File: src/rtl/sprite_pkg.sv
// Shared sprite geometry, screen limits, ball velocity type and ball FSM states.
package sprite_pkg;

    localparam int SCREEN_H_RES  = 640;
    localparam int SCREEN_V_RES  = 480;
    localparam int SCREEN_BORDER = 10;
    localparam int BALL_SIDE     = 10;
    localparam int X_POS_W       = 10;
    localparam int Y_POS_W       = 9;
    localparam int SPEED_W       = 4;

    // Axis-aligned rectangle: top-left corner plus exclusive right/bottom edges.
    typedef struct packed {
        logic [X_POS_W-1:0] x_pos;
        logic [Y_POS_W-1:0] y_pos;
        logic [X_POS_W-1:0] right;
        logic [Y_POS_W-1:0] bottom;
    } sprite_t;

    // Per-axis velocity: dir = 1 means increasing coordinate (right / down).
    typedef struct packed {
        logic                 dir;
        logic [SPEED_W-2:0]   mag;
    } vel_t;

    typedef enum logic [2:0] {
        ST_WAIT_SERVE = 3'd0,
        ST_IDLE       = 3'd1,
        ST_MOVE       = 3'd2,
        ST_CHECK      = 3'd3,
        ST_SCORE      = 3'd4
    } ball_state_t;

    localparam logic DIR_LEFT  = 1'b0;
    localparam logic DIR_RIGHT = 1'b1;
    localparam logic DIR_UP    = 1'b0;
    localparam logic DIR_DOWN  = 1'b1;

    localparam logic [X_POS_W-1:0] BALL_X = X_POS_W'(BALL_SIDE);
    localparam logic [Y_POS_W-1:0] BALL_Y = Y_POS_W'(BALL_SIDE);

    localparam logic [Y_POS_W-1:0] TOP_LIMIT    = Y_POS_W'(SCREEN_BORDER);
    localparam logic [Y_POS_W-1:0] BOTTOM_LIMIT = Y_POS_W'(SCREEN_V_RES - SCREEN_BORDER);
    localparam logic [X_POS_W-1:0] LEFT_GOAL    = X_POS_W'(SCREEN_BORDER);
    localparam logic [X_POS_W-1:0] RIGHT_GOAL   = X_POS_W'(SCREEN_H_RES - SCREEN_BORDER);

    // Largest top-left coordinate that keeps the ball fully on screen.
    localparam int X_MAX = SCREEN_H_RES - BALL_SIDE;
    localparam int Y_MAX = SCREEN_V_RES - BALL_SIDE;

    localparam logic [SPEED_W-2:0] INIT_SPEED_B     = (SPEED_W-1)'(4);
    localparam logic [SPEED_W-2:0] DEFLECT_SPEED_X  = (SPEED_W-1)'(4);
    localparam logic [SPEED_W-2:0] DEFLECT_SPEED_Y  = (SPEED_W-1)'(1);
    localparam logic [SPEED_W-2:0] SIDE_HIT_SPEED_Y = (SPEED_W-1)'(5);

    // Serve position: ball centred on screen.
    localparam sprite_t INIT_ST_B = '{
        x_pos:  X_POS_W'((SCREEN_H_RES - BALL_SIDE) / 2),
        y_pos:  Y_POS_W'((SCREEN_V_RES - BALL_SIDE) / 2),
        right:  X_POS_W'((SCREEN_H_RES - BALL_SIDE) / 2 + BALL_SIDE),
        bottom: Y_POS_W'((SCREEN_V_RES - BALL_SIDE) / 2 + BALL_SIDE)
    };

endpackage

File: src/rtl/sprite_overlap.sv
// Combinational axis-aligned bounding-box overlap test between two sprites.
module sprite_overlap
    import sprite_pkg::*;
(
    input  sprite_t a_i,
    input  sprite_t b_i,
    output logic    hit_o
);

    // Edges are exclusive, so rectangles that only touch do not overlap.
    assign hit_o = (a_i.x_pos < b_i.right)  && (b_i.x_pos < a_i.right) &&
                   (a_i.y_pos < b_i.bottom) && (b_i.y_pos < a_i.bottom);

endmodule

File: src/rtl/ball_ctrl.sv
// Per-frame ball motion, wall/paddle collision, miss detection and re-serve.
module ball_ctrl
    import sprite_pkg::*;
#(
    parameter logic START_DIR_X = 1'b1
) (
    input  logic    clk_i,
    input  logic    rst_i,
    input  logic    frame_tick_i,
    input  logic    serve_i,
    input  sprite_t player_i,
    input  sprite_t enemy_i,
    output sprite_t ball_o,
    output logic    score_p_o,
    output logic    score_e_o,
    output logic    busy_o
);

    // Two spare bits: one for carry past the screen edge, one for sign below zero.
    localparam int XS_W = X_POS_W + 2;
    localparam int YS_W = Y_POS_W + 2;
    localparam logic signed [XS_W-1:0] X_MAX_S = XS_W'(X_MAX);
    localparam logic signed [YS_W-1:0] Y_MAX_S = YS_W'(Y_MAX);

    ball_state_t state_q, state_d;
    logic        move_ph_q, move_ph_d;
    sprite_t     ball_q, ball_d;
    sprite_t     work_q, work_d;
    vel_t        vx_q, vx_d;
    vel_t        vy_q, vy_d;
    logic signed [XS_W-1:0] sx_q, sx_d;
    logic signed [YS_W-1:0] sy_q, sy_d;
    logic        score_p_q, score_p_d;
    logic        score_e_q, score_e_d;

    logic        hit_p, hit_e;
    logic        miss_p, miss_e;
    sprite_t     chk_s;
    vel_t        chk_vx, chk_vy;

    function automatic logic [X_POS_W-1:0] sat_x(input logic signed [XS_W-1:0] v);
        if (v[XS_W-1])    return '0;
        if (v > X_MAX_S)  return X_POS_W'(X_MAX);
        return v[X_POS_W-1:0];
    endfunction

    function automatic logic [Y_POS_W-1:0] sat_y(input logic signed [YS_W-1:0] v);
        if (v[YS_W-1])    return '0;
        if (v > Y_MAX_S)  return Y_POS_W'(Y_MAX);
        return v[Y_POS_W-1:0];
    endfunction

    // Paddle deflection: compare doubled centres to avoid halving odd heights.
    function automatic vel_t deflect(input logic [Y_POS_W-1:0] ball_y,
                                     input logic [Y_POS_W-1:0] pad_top,
                                     input logic [Y_POS_W-1:0] pad_bot,
                                     input vel_t               vy);
        int   off2;
        vel_t v;
        off2 = (2 * int'(ball_y) + BALL_SIDE) - (int'(pad_top) + int'(pad_bot));
        v    = vy;
        if (off2 > -2 * BALL_SIDE && off2 < 2 * BALL_SIDE) begin
            v.mag = DEFLECT_SPEED_Y;
        end else begin
            v.mag = SIDE_HIT_SPEED_Y;
            v.dir = (off2 > 0) ? DIR_DOWN : DIR_UP;
        end
        return v;
    endfunction

    sprite_overlap u_ovl_player (
        .a_i   (work_q),
        .b_i   (player_i),
        .hit_o (hit_p)
    );

    sprite_overlap u_ovl_enemy (
        .a_i   (work_q),
        .b_i   (enemy_i),
        .hit_o (hit_e)
    );

    // Collision resolution on the moved position; axes resolved independently.
    always_comb begin
        chk_s  = work_q;
        chk_vx = vx_q;
        chk_vy = vy_q;
        miss_p = 1'b0;
        miss_e = 1'b0;

        if (work_q.y_pos <= TOP_LIMIT && vy_q.dir == DIR_UP) begin
            chk_s.y_pos = TOP_LIMIT;
            chk_vy.dir  = DIR_DOWN;
        end else if (work_q.bottom >= BOTTOM_LIMIT && vy_q.dir == DIR_DOWN) begin
            chk_s.y_pos = BOTTOM_LIMIT - BALL_Y;
            chk_vy.dir  = DIR_UP;
        end

        // Paddle contact outranks a goal on the same frame.
        if (hit_p && vx_q.dir == DIR_RIGHT) begin
            chk_s.x_pos = player_i.x_pos - BALL_X;
            chk_vx      = '{dir: DIR_LEFT, mag: DEFLECT_SPEED_X};
            chk_vy      = deflect(work_q.y_pos, player_i.y_pos, player_i.bottom, chk_vy);
        end else if (hit_e && vx_q.dir == DIR_LEFT) begin
            chk_s.x_pos = enemy_i.right;
            chk_vx      = '{dir: DIR_RIGHT, mag: DEFLECT_SPEED_X};
            chk_vy      = deflect(work_q.y_pos, enemy_i.y_pos, enemy_i.bottom, chk_vy);
        end else if (work_q.x_pos <= LEFT_GOAL && vx_q.dir == DIR_LEFT) begin
            miss_p = 1'b1;
        end else if (work_q.right >= RIGHT_GOAL && vx_q.dir == DIR_RIGHT) begin
            miss_e = 1'b1;
        end

        chk_s.right  = chk_s.x_pos + BALL_X;
        chk_s.bottom = chk_s.y_pos + BALL_Y;
    end

    // Frame FSM; MOVE takes two cycles (raw sum, then clamp) so ball_o lands on the third edge.
    always_comb begin
        state_d   = state_q;
        move_ph_d = move_ph_q;
        ball_d    = ball_q;
        work_d    = work_q;
        vx_d      = vx_q;
        vy_d      = vy_q;
        sx_d      = sx_q;
        sy_d      = sy_q;
        score_p_d = 1'b0;
        score_e_d = 1'b0;

        case (state_q)
            ST_WAIT_SERVE: begin
                if (serve_i) state_d = ST_IDLE;
            end
            ST_IDLE: begin
                if (frame_tick_i) begin
                    state_d   = ST_MOVE;
                    move_ph_d = 1'b0;
                end
            end
            ST_MOVE: begin
                if (!move_ph_q) begin
                    sx_d = vx_q.dir ? XS_W'(ball_q.x_pos) + XS_W'(vx_q.mag)
                                    : XS_W'(ball_q.x_pos) - XS_W'(vx_q.mag);
                    sy_d = vy_q.dir ? YS_W'(ball_q.y_pos) + YS_W'(vy_q.mag)
                                    : YS_W'(ball_q.y_pos) - YS_W'(vy_q.mag);
                    move_ph_d = 1'b1;
                end else begin
                    work_d.x_pos  = sat_x(sx_q);
                    work_d.y_pos  = sat_y(sy_q);
                    work_d.right  = sat_x(sx_q) + BALL_X;
                    work_d.bottom = sat_y(sy_q) + BALL_Y;
                    move_ph_d     = 1'b0;
                    state_d       = ST_CHECK;
                end
            end
            ST_CHECK: begin
                if (miss_p || miss_e) begin
                    // Re-serve toward whichever side conceded.
                    score_p_d = miss_p;
                    score_e_d = miss_e;
                    ball_d    = INIT_ST_B;
                    vx_d      = '{dir: (miss_p ? DIR_LEFT : DIR_RIGHT), mag: INIT_SPEED_B};
                    vy_d      = '{dir: DIR_DOWN, mag: DEFLECT_SPEED_Y};
                    state_d   = ST_SCORE;
                end else begin
                    ball_d  = chk_s;
                    vx_d    = chk_vx;
                    vy_d    = chk_vy;
                    state_d = ST_IDLE;
                end
            end
            ST_SCORE: begin
                state_d = ST_WAIT_SERVE;
            end
            default: begin
                state_d = ST_WAIT_SERVE;
            end
        endcase
    end

    // Architectural state: FSM, committed ball, velocities and score pulses.
    always_ff @(posedge clk_i or posedge rst_i) begin
        if (rst_i) begin
            state_q   <= ST_WAIT_SERVE;
            move_ph_q <= 1'b0;
            ball_q    <= INIT_ST_B;
            vx_q      <= '{dir: START_DIR_X, mag: INIT_SPEED_B};
            vy_q      <= '{dir: DIR_DOWN, mag: DEFLECT_SPEED_Y};
            score_p_q <= 1'b0;
            score_e_q <= 1'b0;
        end else begin
            state_q   <= state_d;
            move_ph_q <= move_ph_d;
            ball_q    <= ball_d;
            vx_q      <= vx_d;
            vy_q      <= vy_d;
            score_p_q <= score_p_d;
            score_e_q <= score_e_d;
        end
    end

    // Scratch position registers; only meaningful inside MOVE/CHECK.
    always_ff @(posedge clk_i) begin
        work_q <= work_d;
        sx_q   <= sx_d;
        sy_q   <= sy_d;
    end

    assign ball_o    = ball_q;
    assign score_p_o = score_p_q;
    assign score_e_o = score_e_q;
    assign busy_o    = (state_q == ST_MOVE) || (state_q == ST_CHECK) || (state_q == ST_SCORE);

endmodule
File: config.mk
export PLATFORM = asap7
export DESIGN_NAME = ball_ctrl
export DESIGN_NICKNAME = d
export VERILOG_FILES = /design/src/rtl/sprite_pkg.sv /design/src/rtl/sprite_overlap.sv /design/src/rtl/ball_ctrl.sv
export SDC_FILE = /design/constraint.sdc
export NUM_CORES = 1
export LEC_CHECK = 0
export BUFFER_PORTS_ARGS = -buffer_cell BUFx3_ASAP7_75t_R
export CAP_MARGIN = 25
export CORE_MARGIN = 3
export CORE_UTILIZATION = 40
export CORNER = WC
export DETAILED_ROUTE_END_ITERATION = 12
export PLACE_DENSITY = 0.69
export SLEW_MARGIN = 30
export SYNTH_ARGS = -nofsm -noshare
export SYNTH_HDL_FRONTEND = slang
export SYNTH_SLANG_ARGS = --single-unit
File: constraint.sdc
# times in ps, capacitances in fF
create_clock -name clk_i -period 920 [get_ports clk_i]
set_input_delay 46 -clock clk_i [delete_from_list [all_inputs] [get_ports clk_i]]
set_output_delay 46 -clock clk_i [all_outputs]
set_load 0.5 [all_outputs]
## Word level (Yosys, flattened, before mapping)

Cells that the tools add are included.

- Mux-type cells: 67
- Add/subtract/negate cells: 14
- Order comparisons: 20
- Reductions and logical operators: 25
- Bitwise operators: 3
- Equal/unequal tests: 7

Operators with widths:

| operator | count |
|---|---|
| 2-to-1 mux 10 bit | 8 |
| 2-to-1 mux 9 bit | 8 |
| less-than comparator 10 bit | 4 |
| 2-to-1 mux 38 bit | 1 |
| less-than comparator 9 bit | 4 |
| 2-to-1 mux 1 bit | 34 |
| > comparator 32 x 1 -> 1 bit (second input constant) | 1 |
| > comparator 32 x 6 -> 1 bit (second input constant) | 1 |
| less-than comparator 32 x 6 -> 1 bit (second input constant) | 1 |
| subtractor 32 x 11 -> 32 bit | 1 |
| 2-to-1 mux 4 bit | 6 |
| adder 10 x 4 -> 10 bit (second input constant) | 2 |
| adder 9 x 9 -> 10 bit | 2 |
| adder 9 x 4 -> 9 bit (second input constant) | 2 |
| 2-to-1 mux 3 bit | 6 |
| logical AND 1 bit | 14 |
| > comparator 12 x 1 -> 1 bit (second input constant) | 1 |
| > comparator 12 x 11 -> 1 bit (second input constant) | 1 |
| > comparator 12 x 6 -> 1 bit (second input constant) | 1 |
| less-than comparator 12 x 6 -> 1 bit (second input constant) | 1 |
| 2-to-1 mux 12 bit | 1 |
| one-hot mux 3 bit (4 select lines) | 1 |
| subtractor 11 x 10 -> 12 bit | 1 |
| adder 10 x 3 -> 11 bit | 1 |
| 23 further kinds | 33 |

- Logic and storage cells: 154
- Flip-flop bits (word level): 113

## Longest topological paths before layout

Gate-level depths: netlist of run 1.

- Depth in word-level cells: 11
- Mapped depth: 19
- Mapped depth without buffers: 18

## Cells and area by module

A second synthesis of run 1 with hierarchy kept.

- Cell total of the unflattened synthesis: 1,155
- Area total of the unflattened synthesis: 139.341 sq um

Modules (own cells, without submodules):

| module | seq. area each (sq um) | area an instance (sq um) | cells an instance | times used |
|---|---|---|---|---|
| ball_ctrl | 34.642 | 117.019 | 925 | 1 |
| sprite_overlap (u_ovl_player) | 0.000 | 11.256 | 115 | 1 |
| sprite_overlap (u_ovl_enemy) | 0.000 | 11.066 | 115 | 1 |

## Worst setup path after synthesis of run 1

OpenSTA, ideal clock, no wires.

- Path type: register -> register
- From: register work_q[19] in the netlist's numbering
- To: register vy_q[3] in the netlist's numbering
- Clock period less this slack: 966.7 ps
- Arrival: 926.6 ps
- Cell stages (with the launch flop): 19
- Path buffers: 1
- Data required time: 879.9 ps
- Setup slack: -46.7 ps
- Library setup time: 40.1 ps
- Path through: DFFHQNx1 BUFx3 OA21x2 XOR2x2 INVx1 FAx1 INVx1 FAx1 MAJx2 MAJx2 MAJx2 MAJx2 XNOR2x2 OR4x1 OR3x1 OAI21x1 AOI21x1 OR3x1 OAI22x1

- Word-level cells in the longest chain between the ends: 8
- Elaborated cells on any way between the ends: 34

Ends and longest elaborated chain:

| element | line | text |
|---|---|---|
| start: declaration | ball_ctrl.sv:28 | `sprite_t work_q, work_d;` |
| start signal: assignment | ball_ctrl.sv:205 | `work_q <= work_d;` |
| branches (longest 7 deep; another with subtractor 32 x 11 -> 32 bit) | -- |  |
| 2-to-1 mux 4 bit (*) | ball_ctrl.sv:158 | `if (miss_p \|\| miss_e) begin` |
| end signal: assignment | ball_ctrl.sv:189 | `vy_q <= '{dir: DIR_DOWN, mag: DEFLECT_SPEED_Y};` |
| end signal: assignment | ball_ctrl.sv:197 | `vy_q <= vy_d;` |
| end: declaration | ball_ctrl.sv:30 | `vel_t vy_q, vy_d;` |

Mark *: on every way between the ends. The select of a mux whose other input is x is not followed.
A chain may end at the register's enable or synchronous reset.

## Worst setup path in the final report of run 1

- From: register work_q[20] in the netlist's numbering
- To: register vy_q[3] in the netlist's numbering

Same word-level chain as after synthesis.

==> results of run 1 <==
==> routing by layer <==
metal | vias to the layer above | GRT usage (%)
M7 | - | 0
M2 | 5777 | 15.76
M5 | 0 | 3.115
M6 | 0 | 0
M4 | 107 | 2.681
M3 | 620 | 11.66
M1 | 3959 | -
==> how the worst min path moves through the flow <==
stage	startpoint	to	slack, ps	cells past startpoint
after floorplan	player_i[28]	ball_o[28]	58	2
after global placement	sy_q[6]	sy_q[6]	83	1
after detailed placement	sy_q[6]	sy_q[6]	83	1
after CTS	player_i[28]	ball_o[28]	9	4
after global routing	player_i[28]	ball_o[28]	10	4
final	player_i[28]	ball_o[28]	13	4
==> flip-flops by register name, summed over array words and instances, names as in the netlist <==
| register | flops |
|---|---|
| score_e_o | 1 |
| ball_o | 36 |
| work_q | 36 |
| state_q | 3 |
| vy_q | 3 |
| move_ph_q | 1 |
| sx_q | 12 |
| score_p_o | 1 |
| vx_q | 1 |
| sy_q | 11 |
==> synth_stat cells (all sizes together), types with 8 or more instances <==
cell type,n,area [um^2]
BUF,54,4.316
AO221,16,2.333
MAJ,23,3.018
AOI22,8,1.166
AO21,75,6.561
AND2,50,4.374
OR2,35,3.062
AOI21,28,3.266
INV,107,4.680
XOR2,30,4.811
NAND2,46,4.024
OAI21,37,4.316
NOR2,40,3.499
OR3,46,4.024
OA211,31,3.616
AO22,24,3.164
OR4,12,1.225
DFFASRHQN,46,17.44
AND3,33,2.887
FA,14,2.858
DFFHQN,59,17.20
OA22,17,2.479
OA21,61,6.226
XNOR2,71,11.43
AND4,15,1.545
==> area by class of cell <==
class	count	area [um^2]	area share, %
clock buffers	12	1.239	0.8154
clock inverters	4	0.3499	0.2302
inverters	107	4.739	3.118
multi-input cells	773	90.29	59.41
flip-flops and latches	105	34.64	22.79
well taps	132	3.849	2.533
tie cells	46	2.012	1.324
repair buffers	173	14.86	9.775
==> worst max-delay path: cells and delay by family, from the launching register on <==
kind,cells,cell delay [ps]
xor gates and xnor gates,2,116
and+or+nand+nor,5,261
AOI/OAI and AO/OA,2,37
DFF,1,105
buffers and inverters,2,44
adders and majority gates,7,354
==> metrics by stage <==
step           cells  TNS [ps]  worst slack [ps]  hold WS (ps)  utilization, %
3_3_place_gp    1311    -7.732            -7.732         82.61           45.53
4_1_cts         1341         0            0.5644         9.432           46.34
2_1_floorplan   1085    -38.49            -38.49         58.16               -
3_5_place_dp    1311    -18.54            -18.54         83.08           45.53
5_1_grt         1352    -32.35            -32.35         10.18           46.73
6_report        1352    -6.695            -6.695         12.85           46.73
==> logic make-up (layout without fill, tap and decap cells) <==
family          after synthesis  after routing  synth area share (%)
xor+xnor                    101            101                 12.12
compound gates              344            344                 31.18
buf+inv                     161            296                 6.715
other cells                   1             46               0.03265
simple gates                291            291                 19.71
fa+ha+maj                    37             37                 4.386
flops                       105            105                 25.86
==> power breakdown <==
part	switching (mW)	total, mW	internal [mW]
logic	0.315	0.701	0.384
clock network	0.0346	0.0548	0.0202
registers	0.0676	0.254	0.186
==> what timing repair did <==
item | in CTS | in global routing
pin swaps | 7 | 3
hold buffers | 3 | 0
setup endpoints to repair | 1 | 2
gates resized for setup | 0 | 1
setup buffers | 11 | 5
hold endpoints to repair | 25 | 0
==> placed cells by master (no fill, tap or decap), types with 7 or more instances in the layout <==
master       Yosys  routed
AND3x1          33      33
AND2x2          50      50
AO32x1           7       7
AO221x1         16      16
MAJx2           23      23
OR2x2           35      35
OAI22x1          7       7
INVx1          107     104
FAx1            14      14
OR3x1           46      46
DFFASRHQNx1     46      46
OA211x2         31      31
AOI22x1          8       8
NOR2x1          40      40
NAND2x1         46      46
BUFx4            0       9
AO21x1          75      75
TIEHIx1          1      46
AOI21x1         28      28
OAI21x1         37      37
OA21x2          61      61
OA22x2          17      17
OA31x2           7       7
AND4x1          14      14
AO22x1          23      23
OR4x1           12      12
DFFHQNx1        59      59
BUFx3           11     124
XNOR2x2         68      68
XOR2x2          30      30
BUFx2           40      45
==> results.tsv, run 1 <==
metric	value	unit
Total Nets Final	1309	
Top FF cell, synth	DFFHQNx1	
Mean Syn Cell Area	0.1288	um^2
R2R Path End	vy_q[3]	
gpl congestion	0.6119	
crit path launch	work_q[20]	
total number of vias	10463	
total die area	590.5	um^2
first-pass GRT wire length	5.100	mm
post-synth cell types	45	
Avg WL per Cell	2.544	um
FF+latch count, synth	105	
largest net degree at the start of global routing	36	
Slew HR	36.50	%
total grt overflow	0	
Seq/Total Area, Yosys	25.86	%
end point of the critical path	vy_q[3]	
Final Max Tran Viols	0	
post-route ant nets	0	
Min Clock Period, post-route	926.7	ps
Hold Crit Class	primary input to flop	
count of final hold-check violations	0	
mean number of vias per cell	7.739	
Iter 0 DRT Violations	274	
pwr/cell area	6641	nW/um^2
Static Leak	1616	nW
FF-to-FF setup slack	-7	ps
Clock Pin Slew Worst Setup and Hold Paths	43	ps
CTS tree	done	
CP max stage delay	105	ps
Row Count	66	
crit path DAT	1017	ps
Core Region	325.3	um^2
# Max-Cap Violations	0	
drt drc	0	
hpwl dp	2.869	mm
layout cell share with drive strength beyond 1	43.93	%
CP endpoint kind	flop	
failing checks	negative setup slack	
Clock Sinks	105	
fillers	1708	
synthesized instance count	1040	
worst reg2reg path depth	18	
CTS Buffer Depth	2	
Worst Slack Setup Final	-6.695	ps
worst skew pair latency	99	ps
outcome	finished with violations	
reg2reg start	work_q[20]	
worst path cell trace	OR2x2, XNOR2x2, FAx1, INVx1, MAJx2, INVx2, FAx1, MAJx2, MAJx2, MAJx2, MAJx2, XNOR2x2, OR4x1, OR3x1, OR5x1, AOI21x1, OR3x1, OAI22x1	
Slew @ Worst Pin	203.2	ps
power consumption	1.009	mW
CP max FO	5	
CTS Buf Count	9	
Max stage delay cell, worst path	DFFHQNx1	
Total GRT Usage	6.746	%
peak supply drop	1.914	mV
first-pass iteration count of the detailed router	4	
Initial Util	41.19	%
Post-Syn Area	134.0	um^2
wl on M2	1.314	mm
crit start category	flop	
share of flip-flops with an asynchronous set or reset	43.81	%
Routed Wire Length	3.440	mm
top layer in use	M5	
via count of the first global-routing pass	9282	
I/O pin count	121	
dpl cell area	148.1	um^2
clk root buf	BUFx4	
Routed M4 length	456	um
port bufs	120	
Critical Path RT	1010	ps
Die X	24.30	um
Ys Warns	1	
fin crit share	100.7	%
DIE HEIGHT	24.30	um
RSZ-0062 raised after global routing	true	
kind of critical path	flop to flop	
fmax	1.079	GHz
Final setup viols	1	
Design Area, Final	152.0	um^2
clock skew	8.303	ps
Area Overhead vs Synth	13.44	%
WL M3	1.432	mm
H-tree Lvls	3	
Critical Path Most Common Cell	MAJx2	
ant diodes	0	
No activity file was read; power rests on OpenSTA's default activity.
==> run 2, diff against run 1 <==
MAX_ROUTING_LAYER = M5   (was unset)
==> results.tsv, run 2 (synthesized netlist as in run 1, its figures left out) <==
metric	value	unit
outcome	finished with violations	
failing checks	negative setup slack	
Final Max Tran Viols	0	
port bufs	120	
post-route ant nets	0	
Row Count	66	
Worst Slack Setup Final	-7.549	ps
crit start category	flop	
WL M3	1.487	mm
CP max FO	5	
worst skew pair latency	100	ps
Layout Cells excl Fill	1350	
RSZ-0062 raised after global routing	true	
ant diodes	0	
Combinational Power Share	68.6	%
Clock Sinks	105	
Final setup viols	1	
Clock Pin Slew Worst Setup and Hold Paths	45	ps
mean number of vias per cell	7.680	
wl on M2	1.314	mm
CTS tree	done	
Core Region	325.3	um^2
CTS Buffer Depth	2	
layout cell share with drive strength beyond 1	43.84	%
Static Leak	1627	nW
kind of critical path	flop to flop	
gpl congestion	0.6816	
setup TNS	-7.549	ps
H-tree Lvls	3	
CP endpoint kind	flop	
Seq pwr share	24.9	%
total grt overflow	0	
fmax	1.078	GHz
drt drc	0	
clock share of power	6.5	%
via count of the first global-routing pass	9236	
DIE HEIGHT	24.30	um
Iter 0 DRT Violations	270	
# Max-Cap Violations	0	
first-pass iteration count of the detailed router	4	
Min Clock Period, post-route	927.5	ps
first-pass GRT wire length	5.083	mm
Placed Cells incl. Taps	1311	
CTS Buf Count	9	
Slew @ Worst Pin	201.8	ps
largest net degree at the start of global routing	36	
count of final hold-check violations	0	
commonest non-fill, non-tap cells in the layout	BUFx3, INVx1, AO21x1	
Hold Crit Class	primary input to flop	
sw power	0.4177	mW
final core utilization	46.84	%
Area Overhead vs Synth	13.71	%
clk root buf	BUFx4	
Sw Ratio	41.02	%
Critical Path RT	986	ps
fillers	1701	
pwr/cell area	6683	nW/um^2
Routed Wire Length	3.418	mm
Total Nets Final	1307	
crit path DAT	993	ps
Die X	24.30	um
most common cell after layout, fill and taps aside	BUFx3	
Total GRT Usage	8.742	%
fin crit share	100.8	%
Avg WL per Cell	2.532	um
cell internal pwr	0.5989	mW
hpwl dp	2.851	mm
peak supply drop	1.854	mV
power consumption	1.018	mW
total die area	590.5	um^2
total number of vias	10368	
clock skew	7.738	ps
Routed M4 length	430	um
Initial Util	41.19	%
I/O pin count	121	
Slew HR	36.94	%
==> run 2: cell count changes in the layout (fill, tap and decap cells not counted) <==
cell	change
INVx3	-1
BUFx2	-4
INVx6	+2
INVx5	-2
BUFx8	+1
BUFx24	+1
INVx4	+1
==> run 2: stage by stage <==
step           setup slack (ps)  hold slack [ps]  cell area (um^2)
2_1_floorplan            -38.49            58.16             136.0
3_3_place_gp             -7.803            82.62             148.1
3_5_place_dp             -19.26            83.08             148.1
4_1_cts                   3.474            7.119             151.2
5_1_grt                  -32.15            6.904             152.3
6_report                 -7.549            11.73             152.3
==> run 2: metal layers <==
| metal | up-vias | part of all wire [%] | track usage (%) |
|---|---|---|---|
| M5 | 0 | 5.4 | 2.524 |
| M2 | 5733 | 38 | 15.74 |
| M6 | 0 | 0 | - |
| M7 | - | 0 | - |
| M4 | 84 | 13 | 2.400 |
| M3 | 596 | 44 | 12.22 |
| M1 | 3955 | - | - |
==> run 2: worst paths after layout <==
kind | startpoint | endpoint | slack (ps) | cells after the start
worst max-delay path | work_q[19] | vy_q[3] | -8 | 18
worst min-delay path | player_i[28] | ball_o[28] | 12 | 4
worst max register to register | work_q[19] | vy_q[3] | -8 | 18
worst min register to register | sy_q[6] | sy_q[6] | 82 | 1
max in group asynchronous | rst_i | ball_o[25] | 674 | 5
min in group asynchronous | rst_i | ball_o[1] | 17 | 4
==> run 2: critical path, stage by stage (launching register included) <==
cell and delay (ps):
DFFHQNx1 104, OR2x2 46, XNOR2x2 60, FAx1 103, INVx1 28, MAJx2 44
INVx2 15, FAx1 46, MAJx2 52, MAJx2 41, MAJx2 36, MAJx2 34
XNOR2x2 56, OR4x1 51, OR3x1 53, OAI21x1 30, AOI21x1 19, OR3x1 49
OAI22x1 23
==> run 2: cell type report <==
class | instances | area, um^2 | share of cell area (%)
clock buffer | 12 | 1.706 | 1.120
clock inverter | 4 | 0.3937 | 0.2584
inverter | 107 | 4.739 | 3.110
multi-input combinational | 773 | 90.29 | 59.27
sequential | 105 | 34.64 | 22.74
tap | 132 | 3.849 | 2.527
tie | 46 | 2.012 | 1.321
timing repair buffer | 171 | 14.71 | 9.656
==> run 2: power groups by stage <==
stage               sequential, mW  clock, mW  combinational, mW
floorplan                    0.236          0              0.592
detailed placement           0.258          0              0.681
finish                       0.254     0.0664              0.698
CTS                          0.253     0.0674              0.693
global route                 0.258     0.0704              0.731
global placement             0.257          0              0.675
==> run 2: repair_timing <==
action | CTS | global route
setup buffers | 11 | 3
hold buffers | 3 | 0
hold endpoints to repair | 25 | 0
pin swaps | 7 | 2
setup endpoints to repair | 1 | 2
gates cloned | 0 | 0
resized for setup | 0 | 1
==> run 3, diff against run 2 <==
GPL_TIMING_DRIVEN = 0   (was unset)
==> results.tsv, run 3 (synthesized netlist as in run 1, its figures left out) <==
metric	value	unit
outcome	finished with violations	
failing checks	negative setup slack	
Row Count	66	
mean number of vias per cell	7.641	
hpwl dp	2.972	mm
CP endpoint kind	flop	
Initial Util	41.19	%
Worst Slack Setup Final	-20.52	ps
Layout Cells excl Fill	1391	
count of final hold-check violations	0	
Iter 0 DRT Violations	297	
Final setup viols	2	
Critical Path Most Common Cell	MAJx2	
Slew HR	51.65	%
RSZ-0062 raised after global routing	true	
fmax	1.063	GHz
H-tree Lvls	3	
DIE HEIGHT	24.30	um
peak supply drop	1.690	mV
first-pass iteration count of the detailed router	4	
pwr/cell area	6699	nW/um^2
CTS Buf Count	9	
dpl cell area	150.3	um^2
crit path DAT	1038	ps
fin crit share	102.2	%
ant diodes	0	
fillers	1712	
reg2reg start	work_q[19]	
total number of vias	10629	
Core Region	325.3	um^2
Max stage delay cell, worst path	FAx1	
CP max FO	6	
Critical Path RT	1017	ps
CP max stage delay	105	ps
I/O pin count	121	
Routed Wire Length	3.550	mm
via count of the first global-routing pass	9438	
Min Clock Period, post-route	940.5	ps
Static Leak	1678	nW
R2R Path End	vy_q[3]	
crit start category	flop	
Hold Crit Class	primary input to flop	
Slew @ Worst Pin	154.7	ps
# Max-Cap Violations	0	
largest net degree at the start of global routing	24	
total grt overflow	0	
first-pass GRT wire length	5.269	mm
CTS tree	done	
Clock Sinks	105	
Die X	24.30	um
Avg WL per Cell	2.552	um
most common cell after layout, fill and taps aside	BUFx3	
worst skew pair latency	100	ps
Final Max Tran Viols	0	
layout cell share with drive strength beyond 1	45.83	%
drt drc	0	
Total GRT Usage	9.129	%
end point of the critical path	vy_q[3]	
Clock Pin Slew Worst Setup and Hold Paths	45	ps
DP Worst Slack	-141.9	ps
kind of critical path	flop to flop	
gpl congestion	0.6446	
Total Nets Final	1348	
post-route ant nets	0	
worst reg2reg path depth	19	
commonest non-fill, non-tap cells in the layout	BUFx3, INVx1, BUFx2, AO21x1, XNOR2x2	
Design Area, Final	155.6	um^2
crit path launch	work_q[19]	
Area Overhead vs Synth	16.16	%
worst path cell trace	BUFx6f, OR2x2, XNOR2x2, FAx1, INVx1, MAJx2, INVx2, FAx1, MAJx2, MAJx2, MAJx2, MAJx2, XNOR2x2, OR4x1, OR3x1, OR5x1, AOI21x1, OR3x1, OAI22x1	
clk root buf	BUFx4	
setup TNS	-27.88	ps
FF-to-FF setup slack	-21	ps
clock skew	9.757	ps
port bufs	113	
total die area	590.5	um^2
final core utilization	47.85	%
CTS Buffer Depth	2	
Placed Cells incl. Taps	1332	
==> run 3: how the worst min path moves through the flow <==
stage	end	slack, ps	depth (start not counted)	start
5_1_grt	ball_o[28]	10	4	player_i[28]
6_report	ball_o[28]	16	4	player_i[28]
4_1_cts	ball_o[28]	13	4	player_i[28]
2_1_floorplan	ball_o[28]	58	2	player_i[28]
3_5_place_dp	ball_o[3]	60	2	rst_i
3_3_place_gp	ball_o[28]	84	1	ball_o[28]
==> run 3: cell type report <==
class	count	area (um^2)	share of cell area, %
plain buffers	54	4.447	2.857
clock buffers	13	1.662	1.068
clock inverters	3	0.2770	0.1780
inverters	107	4.782	3.073
multi-input cells	773	90.29	58.02
flip-flops and latches	105	34.64	22.26
well taps	132	3.849	2.473
tie cells	46	2.012	1.293
repair buffers	158	13.66	8.778
==> run 3: through the flow <==
step / hold slack [ps] / power, mW
detailed placement: 60.29 / 0.9460
CTS: 12.72 / 1.032
global placement: 83.73 / 0.9395
global route: 10.39 / 1.086
floorplan: 58.16 / 0.8274
finish: 15.69 / 1.043
==> run 3: metal layers <==
metal / vias up / part of all wire, % / wire [um] / global-route usage (%)
M7: - / 0 / 0 / -
M1: 4038 / - / - / -
M2: 5877 / 38 / 1349 / 16.23
M3: 612 / 44 / 1560 / 12.81
M4: 102 / 13 / 447 / 2.701
M5: 0 / 5.4 / 193 / 2.604
M6: 0 / 0 / 0 / -
==> run 3: critical path, delay by kind of cell (launching register included) <==
family,cells,cell delay (ps)
XOR/XNOR,2,118
flip-flops,1,94
AND/OR/NAND/NOR,5,247
AO/OA/AOI/OAI,2,48
adder cells (fa/ha/maj),7,352
buffers and inverters,3,78
==> run 3: repair_timing <==
item | in CTS | in global routing
hold buffers | 5 | 0
pin swaps | 18 | 7
resized for setup | 5 | 2
endpoints found under the hold margin | 47 | 0
endpoints found under the setup margin | 2 | 2
setup buffers | 27 | 9
==> run 3: report_power, final <==
group	switching [mW]	internal (mW)	total [mW]
registers	0.0559	0.186	0.242
logic	0.334	0.401	0.737
clock network	0.0357	0.0277	0.0634
total	0.426	0.615	1.04
